<file path="config.mk">
export PLATFORM = asap7
export DESIGN_NAME = ffe_tap_line
export DESIGN_NICKNAME = d
export VERILOG_FILES = /design/src/rtl/ffe_tap_line.sv
export SDC_FILE = /design/constraint.sdc
export NUM_CORES = 1
export LEC_CHECK = 0
export ABC_CLOCK_PERIOD_IN_PS = 310
export BUFFER_PORTS_ARGS = -buffer_cell BUFx4_ASAP7_75t_R
export CORE_MARGIN = 1.2
export CORE_UTILIZATION = 51
export CORNER = BC
export DETAILED_ROUTE_END_ITERATION = 10
export GPL_TIMING_DRIVEN = 0
export PLACE_DENSITY_LB_ADDON = 0.3
export SYNTH_ARGS = -nofsm -noshare
export SYNTH_HDL_FRONTEND = slang
export SYNTH_SLANG_ARGS = --single-unit
</file>
<file path="constraint.sdc">
# times in ps, capacitances in fF
create_clock -name ffe_clk -period 310 [get_ports ffe_clk]
set_input_delay 46.5 -clock ffe_clk [delete_from_list [all_inputs] [get_ports ffe_clk]]
set_output_delay 46.5 -clock ffe_clk [all_outputs]
set_load 0.5 [all_outputs]
</file>
<file path="src/rtl/ffe_tap_line.sv">
// rtl/ffe_tap_line.sv - FFE sample delay line that sweeps its taps to the MAC after each accepted sample
module ffe_tap_line #(
    parameter int DATA_WIDTH = 12,
    parameter int DEPTH      = 8,
    parameter int ADDR_SIZE  = $clog2(DEPTH),
    parameter int CNT_W      = $clog2(DEPTH + 1)
) (
    input  logic                         ffe_clk,
    input  logic                         rst,
    input  logic                         flush,
    input  logic [CNT_W-1:0]             num_taps,
    input  logic                         in_valid,
    input  logic signed [DATA_WIDTH-1:0] in_data,
    output logic                         in_ready,
    output logic                         tap_valid,
    input  logic                         tap_ready,
    output logic signed [DATA_WIDTH-1:0] tap_data,
    output logic [ADDR_SIZE-1:0]         tap_idx,
    output logic                         tap_last,
    output logic [CNT_W-1:0]             fill_cnt,
    output logic                         primed
);

    typedef enum logic {IDLE, SWEEP} state_t;

    localparam logic [CNT_W-1:0] DEPTH_C = CNT_W'(DEPTH);

    state_t                         r_state;
    logic signed [DATA_WIDTH-1:0]   r_mem [DEPTH];
    logic [CNT_W-1:0]               r_fill;
    logic [CNT_W-1:0]               r_n_eff;
    logic [ADDR_SIZE-1:0]           r_idx;

    logic                           w_accept;
    logic                           w_in_fill;
    logic [CNT_W-1:0]               w_n_clamp;

    assign w_n_clamp = (num_taps == '0 || num_taps > DEPTH_C) ? DEPTH_C : num_taps;
    assign in_ready  = (r_state == IDLE) && !flush;
    assign w_accept  = in_valid && in_ready;

    // Tap outputs decode straight from registered state, so they hold while tap_ready is low.
    assign tap_valid = (r_state == SWEEP);
    assign w_in_fill = CNT_W'(r_idx) < r_fill;
    assign tap_idx   = tap_valid ? r_idx : '0;
    assign tap_data  = (tap_valid && w_in_fill) ? r_mem[r_idx] : '0;
    assign tap_last  = tap_valid && (CNT_W'(r_idx) == r_n_eff - CNT_W'(1));
    assign fill_cnt  = r_fill;
    assign primed    = (r_fill == DEPTH_C);

    always_ff @(posedge ffe_clk or posedge rst) begin
        if (rst) begin
            r_state <= IDLE;
            r_fill  <= '0;
            r_n_eff <= DEPTH_C;
            r_idx   <= '0;
            for (int i = 0; i < DEPTH; i++) begin
                r_mem[i] <= '0;
            end
        end else if (flush) begin
            r_state <= IDLE;
            r_fill  <= '0;
            r_idx   <= '0;
            for (int i = 0; i < DEPTH; i++) begin
                r_mem[i] <= '0;
            end
        end else begin
            case (r_state)
                IDLE: begin
                    if (w_accept) begin
                        r_mem[0] <= in_data;
                        for (int i = 1; i < DEPTH; i++) begin
                            r_mem[i] <= r_mem[i-1];
                        end
                        if (r_fill != DEPTH_C) begin
                            r_fill <= r_fill + CNT_W'(1);
                        end
                        r_n_eff <= w_n_clamp;
                        r_idx   <= '0;
                        r_state <= SWEEP;
                    end
                end
                SWEEP: begin
                    if (tap_ready) begin
                        if (tap_last) begin
                            r_state <= IDLE;
                        end else begin
                            r_idx <= r_idx + ADDR_SIZE'(1);
                        end
                    end
                end
                default: r_state <= IDLE;
            endcase
        end
    end

endmodule

</file>
==> run metrics, run 1 <==
status finished clean; GP Congestion 0.578; die area 223 um2; Syn Area/Cell 0.159 um2; Least-Margin Pin Slew 135 ps; end-of-flow core utilization 62.6%; vias per cell 7.41; Final min period 301 ps; Critical Path RT 264 ps; via count 5643; largest cells by area after synthesis DFFASRHQNx1 (51%), OAI22x1 (15%), OA211x2 (7.1%); Seq cells post-synth 108; leading area contributor after synthesis DFFASRHQNx1; Placed Cells incl. Taps 745; Total Routed Length 1650 um; Die X 14.9 um; RR Startpoint tap_valid$_DFF_PP0_; commonest cells after routing, fill and taps aside DFFASRHQNx1 (108), TIEHIx1 (108), OAI22x1 (84); core area 152 um2; Worst Setup SP r_idx[0]$_DFFE_PP0P_; Inserted Clock Buffers 9; H-tree depth 3; area grow syn2layout 18.5%; GRT overflow 0; R2R setup slack 106 ps; share of the synthesized area in the top cell type 51.2%; clock skew after layout 3.30 ps; Slew HR 57.7%; Buffers on Ports 43; Peak Freq 3320 MHz; GR Util All Layers 9.23%; RSZ-0062 raised after global routing false; Fin. Hold Viols 0; final instance area 94.9 um2; root buf cell BUFx4; reg2reg end r_mem[5]$_DFFE_PP0P_; Worst Path Max Fanout 10; largest net degree at the start of global routing 40; DR iter-0 viols 132; Worst IR Drop VDD 3170 uV; height of the die 14.9 um; Static Leak 41.4 nW; CP Launch Type flop; Antenna Nets Post-Route 0; Worst setup EP type primary output; first-pass GRT wire length 2650 um; CTS Sinks 108; final worst path period share 97.0%; Post-Layout Cell Count 762; DP HPWL 1270 um; HP Class in2reg; synth unique cells 31; Mapped Cells 503; reg2reg path depth 7; FP Rows 45; sequential fraction of the synthesis area 51.2%; placed cell area 92.4 um2; area of the multi-input gates 32.7 um2; CTS tree done; # nets final 688; hold path cells 2; setup TNS 0 ps; power density over cell area 8630 nW/um2; final-layout fill cell count 783; Initial Utilization 52.8%; Clock Tree Buf Depth 2; Setup crit end tap_data[7]; register area 40.9 um2; Worst Path Class, Setup reg2out; antenna cell count 0; number of global-route vias before repair 5106; CTS clk-pin slew, worst paths 22 ps; Max Cap Viol 0; Mapped Area 80.0 um2; Crit path arrival time 254 ps; WL/cell 2.17 um; DRC errors left 0; Tot Pwr 0.000819 W; DRT Pass-1 Iters 4; hold_buf cts 0; synth warn 1; layout cell share with drive strength beyond 1 25.6%; endpoints failing setup 0; I/O pin cnt 44; max-slew violations 0; clock latency on the worst-skew pair 50 ps
[registers in the layout, indices dropped and copies added (netlist names)]
signal and cells:
r_idx 3, fill_cnt 4, r_n_eff 4, tap_valid 1, r_mem 96
[worst min-delay path by stage]
stage / slack (ps) / from / endpoint
after floorplan: 38 / r_mem[91]$_DFFE_PP0P_ / r_mem[79]$_DFFE_PP0P_
after global placement: 38 / r_mem[93]$_DFFE_PP0P_ / r_mem[81]$_DFFE_PP0P_
after detailed placement: 38 / r_mem[90]$_DFFE_PP0P_ / r_mem[78]$_DFFE_PP0P_
after CTS: 7 / flush / tap_valid$_DFF_PP0_
after global routing: 5 / flush / tap_valid$_DFF_PP0_
final: 10 / flush / tap_valid$_DFF_PP0_
[critical path, cell delays in order, from the launching register on]
cell and delay [ps]:
DFFASRHQNx1 41, BUFx3 18, AND2x2 16, MAJx2 19
MAJx2 19, OA21x2 20, BUFx3 19, OA211x2 30
BUFx4 19
[cell usage after synthesis (all sizes together)]
master       n
OR3         19
TIEHI        1
AOI21        1
DFFASRHQN  108
AND4         3
OA21         2
AO22        13
AO21        31
AO221        1
OAI22       84
OAI21        2
AO32         1
NAND2       39
AND2         4
MAJ          2
XOR2         1
AOI221       1
OA211       49
NAND3        1
BUF         44
NOR2        18
XNOR2        3
AND3         9
OR2          1
INV         65
[what timing repair did]
item	CTS	global route
pin swaps	0	0
setup endpoints to repair	11	12
resized for setup	2	4
cloned	0	0
setup buffers	1	1
[through the flow]
stage / worst slack (ps) / hold WS, ps
2_1_floorplan: 88.4 / 37.5
4_1_cts: 0.244 / 6.65
3_3_place_gp: 54.2 / 37.9
3_5_place_dp: 52.8 / 38.4
6_report: 9.25 / 9.84
5_1_grt: 2.16 / 5.45
[per-layer routing]
layer  share of wire (%)  up-vias  routed length [um]  track usage (%)
M5                   2.9        0                  48             2.84
M4                   9.9       45                 163             1.66
M1                     -     1994                   -                -
M2                    34     3228                 569             21.0
M3                    53      376                 870             19.4
M7                     0        -                   0                0
M6                     0        0                   0                0
[cell type report]
cell class	instances	area share, %
Clock inverter	1	0.0768
Sequential cell	108	43.2
Multi-Input combinational cell	285	34.5
Inverter	65	3.12
Clock buffer	15	2.32
Tap cell	90	2.77
Tie cell	108	4.98
Buffer	43	3.61
Timing Repair Buffer	47	5.49
[cells by family (layout without fill, tap and decap cells)]
family | Yosys count | in the layout | share of synthesized area, %
buffers and inverters | 109 | 171 | 7.91
xor gates and xnor gates | 4 | 4 | 0.820
other | 1 | 108 | 0.0547
and+or+nand+nor | 94 | 94 | 10.5
adders and majority gates | 2 | 2 | 0.328
DFF | 108 | 108 | 51.2
AOI/OAI and AO/OA | 185 | 185 | 29.2
[power by group]
part / internal, W / total [W] / switching [W]
Sequential: 0.000307 / 0.000317 / 0.0000102
Combinational: 0.0000519 / 0.000145 / 0.0000933
Clock: 0.000187 / 0.000356 / 0.000169
Total: 0.000546 / 0.000819 / 0.000273
(Power assumes the default switching activity.)
==> run 2: changes to the inputs <==
--- a/config.mk
+++ b/config.mk
@@ -7,9 +7,11 @@
 export LEC_CHECK = 0
 export ABC_CLOCK_PERIOD_IN_PS = 310
 export BUFFER_PORTS_ARGS = -buffer_cell BUFx4_ASAP7_75t_R
+export CORE_ASPECT_RATIO = 0.8
 export CORE_MARGIN = 1.2
 export CORE_UTILIZATION = 51
 export CORNER = BC
+export CTS_CLUSTER_DIAMETER = 30
 export DETAILED_ROUTE_END_ITERATION = 10
 export GPL_TIMING_DRIVEN = 0
 export PLACE_DENSITY_LB_ADDON = 0.3
==> run 2 against run 1 <==
  * Wire length increased by 7.3%
  * Clock skew increased by 1.9 ps
  * Non-clock buffer count increased by 1
  * Maximum frequency decreased by 0.97%
  * Combinational power increased by 3%
  * Highest routed layer unchanged
  * Register-to-register slack got worse by 12 ps
  * First-iteration DRC count increased by 1.5%
  * Sequential cell count unchanged
==> run metrics, run 2 (same netlist as run 1, synthesis figures left out) <==
status finished clean; Max Cap Viol 0; hold path cells 2; root buf cell BUFx4; max FFs per register 96; GRT overflow 0; Peak Freq 3290 MHz; max-slew violations 0; CTS clk-pin slew, worst paths 28 ps; H-tree depth 3; clock skew after layout 5.19 ps; Final min period 304 ps; antenna cell count 0; Buffers on Ports 43; Fin. Hold Viols 0; Total Routed Length 1770 um; via count 5682; Crit path arrival time 257 ps; M4 wire len 250 um; Final WS setup 6.29 ps; DRT Pass-1 Iters 4; R2R setup slack 94 ps; FP Rows 40; Placed Cells incl. Taps 735; pre-CTS WS 51.5 ps; # nets final 689; Die X 16.4 um; GP Congestion 0.617; core area 150 um2; final worst path period share 98.0%; Biggest register r_mem; Static Leak 41.5 nW; power density over cell area 8100 nW/um2; commonest cells after routing, fill and taps aside DFFASRHQNx1 (108), TIEHIx1 (108), OAI22x1 (84); DRC errors left 0; setup TNS 0 ps; HP Class in2reg; Critical Path RT 264 ps; I/O pin cnt 44; Psw 0.000316 W; height of the die 13.6 um; worst hold margin 5.08 ps; Least-Margin Pin Slew 118 ps; Slew HR 63.1%; number of global-route vias before repair 5119; largest net degree at the start of global routing 43; Antenna Nets Post-Route 0; Inserted Clock Buffers 9; CTS Sinks 108; Worst Path Max Fanout 10; RR Startpoint r_idx[1]$_DFFE_PP0P_; clock share of power 39.5%; Sequential Power Share 41.1%; Worst setup EP type primary output; Initial Utilization 53.2%; critical hold path startpoint flush; DP HPWL 1310 um; reg2reg end r_idx[2]$_DFFE_PP0P_; die area 223 um2; reg2reg path depth 7; CTS tree done; GR Util All Layers 9.95%; Internal Pwr Total 0.000456 W; first-pass GRT wire length 2760 um; Hold EP tap_valid$_DFF_PP0_; area grow syn2layout 19.0%; CP Launch Type flop; Worst IR Drop VDD 2950 uV; vias per cell 7.55; final-layout fill cell count 744; net switching fraction of the power 40.9%; RSZ-0062 raised after global routing false; M3 Wirelength 878 um; Routed M2 length 615 um; hold_buf cts 0; end-of-flow core utilization 63.3%; Clock Tree Buf Depth 2; Worst Path Class, Setup reg2out; Gate power share 19.4%; layout cell share with drive strength beyond 1 25.6%; WL/cell 2.35 um; Post-Layout Cell Count 753; clock latency on the worst-skew pair 53 ps; DR iter-0 viols 134; endpoints failing setup 0
==> run 2: worst max-delay path, cell delays in order (launching register included) <==
cell and delay, ps:
DFFASRHQNx1 44, BUFx3 20, AND2x4 15, MAJx2 20, MAJx2 20, OA21x2 20, BUFx6f 16, OA211x2 29
BUFx4 19
==> run 2: power groups by stage <==
stage	Sequential, W	Clock, W	Combinational, W
2_1_floorplan	0.000327	0	0.000112
3_3_place_gp	0.000328	0	0.000139
3_5_place_dp	0.000328	0	0.000144
4_1_cts	0.000317	0.000308	0.000147
5_1_grt	0.000318	0.000321	0.000156
6_report	0.000317	0.000305	0.000149
==> run 2: how the worst max path moves through the flow <==
stage                                       start            to  cells after the start
after global placement       r_idx[0]$_DFFE_PP0P_   tap_data[2]                      8
final                        r_idx[0]$_DFFE_PP0P_   tap_data[8]                      8
after CTS                    r_idx[0]$_DFFE_PP0P_   tap_data[2]                      8
after detailed placement     r_idx[0]$_DFFE_PP0P_   tap_data[2]                      8
after floorplan           fill_cnt[0]$_DFFE_PP0P_  tap_data[10]                      7
after global routing         r_idx[0]$_DFFE_PP0P_   tap_data[8]                      8
==> run 2: what timing repair did <==
item                       CTS  global route
setup endpoints to repair   12            12
setup buffers                3             0
resized for setup            6             9
==> run 2: metal layers <==
metal / vias to the layer above / GRT usage [%] / part of all wire [%]
M1: 1996 / - / -
M2: 3202 / 24.0 / 35
M3: 456 / 20.1 / 50
M4: 28 / 2.68 / 14
M5: 0 / 1.86 / 1.5
M6: 0 / 0 / 0
M7: - / 0 / 0
==> run 2: area by class of cell <==
class                           count  area, um2  area share [%]
Buffer                             43       3.62            3.80
Clock buffer                        9      0.919           0.965
Clock inverter                      7       1.68            1.76
Inverter                           65       2.95            3.09
Multi-Input combinational cell    285       32.8            34.4
Sequential cell                   108       40.9            43.0
Tap cell                           80       2.33            2.45
Tie cell                          108       4.72            4.96
Timing Repair Buffer               48       5.29            5.56
==> run 2: metrics by stage <==
stage	instance area, um2	total power (W)
after detailed placement	92.1	0.000472
after global placement	91.4	0.000467
after floorplan	84.7	0.000439
after CTS	95.1	0.000772
final	95.2	0.000772
after global routing	95.2	0.000796
==> run 3: changes to the inputs <==
--- a/config.mk
+++ b/config.mk
@@ -15,6 +15,7 @@
 export DETAILED_ROUTE_END_ITERATION = 10
 export GPL_TIMING_DRIVEN = 0
 export PLACE_DENSITY_LB_ADDON = 0.3
+export REMOVE_ABC_BUFFERS = 1
 export SYNTH_ARGS = -nofsm -noshare
 export SYNTH_HDL_FRONTEND = slang
 export SYNTH_SLANG_ARGS = --single-unit
==> run 3 against run 2 <==
  * Wire length shrank 13%
  * Setup slack worse by 1.5 ps
  * Final area shrank 1.1%
  * Die area unchanged
  * Largest cell class unchanged
==> run metrics, run 3 (same netlist as run 1, synthesis figures left out) <==
Worst IR Drop VDD 3210 uV; Fin. Hold Viols 0; FP Rows 40; clock latency on the worst-skew pair 50 ps; Die X 16.4 um; status finished clean; CP Launch Type flop; RSZ-0062 raised after global routing false; placed cell area 91.5 um2; I/O pin cnt 44; Worst Path Class, Setup reg2out; Total Routed Length 1540 um; Critical Path RT 264 ps; area grow syn2layout 17.7%; Final WS setup 4.77 ps; crit-path max cell delay 59 ps; first-pass GRT wire length 2490 um; largest net degree at the start of global routing 52; core area 150 um2; endpoints failing setup 0; Worst setup EP type primary output; via count 5481; antenna cell count 0; height of the die 13.6 um; GP Congestion 0.520; worst hold margin 7.79 ps; CTS tree done; DR iter-0 viols 176; pre-CTS WS -72.3 ps; Slew HR 63.5%; clock skew after layout 3.25 ps; number of global-route vias before repair 5098; commonest cells after routing, fill and taps aside DFFASRHQNx1 (108), TIEHIx1 (108), OAI22x1 (84); setup TNS 0 ps; max-slew violations 0; die area 223 um2; H-tree depth 3; Least-Margin Pin Slew 117 ps; DP HPWL 955 um; Final min period 305 ps; final worst path period share 98.5%; DRC errors left 0; layout cell share with drive strength beyond 1 23.0%; Biggest register r_mem; RR Startpoint tap_valid$_DFF_PP0_; root buf cell BUFx4; slowest cell on the critical path DFFASRHQNx1; Inserted Clock Buffers 9; power density over cell area 8000 nW/um2; CTS Sinks 108; vias per cell 7.54; HP Class in2reg; Worst Path Max Fanout 20; GR Util All Layers 8.55%; DRT Pass-1 Iters 4; critical hold path startpoint flush; max FFs per register 96; Antenna Nets Post-Route 0; Clock Tree Buf Depth 2; Max Cap Viol 0; hold_buf cts 0; final-layout fill cell count 757; Buffers on Ports 43; Peak Freq 3280 MHz; Static Leak 42.8 nW; # nets final 663; Crit path arrival time 259 ps; WL/cell 2.11 um; final instance area 94.2 um2; CTS clk-pin slew, worst paths 22 ps; Initial Utilization 53.2%; CP cell instances BUFx12f -> BUFx12f -> NAND2x1 -> OA211x2 -> OR3x1 -> OA211x2 -> BUFx4; Worst Setup SP r_idx[0]$_DFFE_PP0P_; GRT overflow 0
-- run 3: per-stage QoR --
stage	util, %	std cells	total power (W)
finish	62.6	727	0.000753
CTS	62.5	726	0.000756
global route	62.6	727	0.000779
floorplan	-	566	0.000440
global placement	58.5	689	0.000468
detailed placement	60.8	701	0.000474
-- run 3: final timing paths --
| path | slack (ps) | endpoint | cells after the start |
|---|---|---|---|
| worst max-delay path | 5 | tap_data[7] | 7 |
| worst min-delay path | 8 | tap_valid$_DFF_PP0_ | 2 |
| max in group asynchronous | 204 | fill_cnt[1]$_DFFE_PP0P_ | 4 |
| min in group asynchronous | 15 | r_mem[79]$_DFFE_PP0P_ | 2 |
| worst min register to register | 37 | r_mem[76]$_DFFE_PP0P_ | 1 |
| worst max register to register | 46 | r_mem[8]$_DFFE_PP0P_ | 4 |
-- run 3: routing by layer --
| layer | global-route usage (%) | vias to the layer above | routed length (um) |
|---|---|---|---|
| M3 | 17.8 | 322 | 790 |
| M4 | 2.79 | 41 | 159 |
| M6 | 0 | 0 | 0 |
| M5 | 1.80 | 0 | 34 |
| M1 | - | 1946 | - |
| M7 | 0 | - | 0 |
| M2 | 19.3 | 3172 | 551 |
-- run 3: power by group --
group | switching, W | internal [W]
sequential | 0.0000117 | 0.000307
combinational | 0.0000905 | 0.0000585
clock | 0.000173 | 0.000113
total | 0.000275 | 0.000478
-- run 3: repair_timing --
action                                  4_1_cts  5_1_grt
resized for setup                             1        0
endpoints found under the setup margin       13       12
setup buffers                                 9        0
gates cloned                                  0        1
-- run 3: cell type report --
class	count	area, um2	area share [%]
clock inverters	3	0.248	0.263
inverters	65	2.96	3.14
well taps	80	2.33	2.48
multi-input cells	286	32.9	34.9
tie cells	108	4.72	5.02
clock buffers	13	1.41	1.50
repair buffers	64	8.68	9.21
flip-flops and latches	108	40.9	43.5
-- run 3: worst max-delay path: cells and delay by family (launching register included) --
| kind | cells | cell delay, ps |
|---|---|---|
| flip-flops | 1 | 59 |
| buffers and inverters | 3 | 58 |
| AO/OA/AOI/OAI | 2 | 53 |
| AND/OR/NAND/NOR | 2 | 28 |
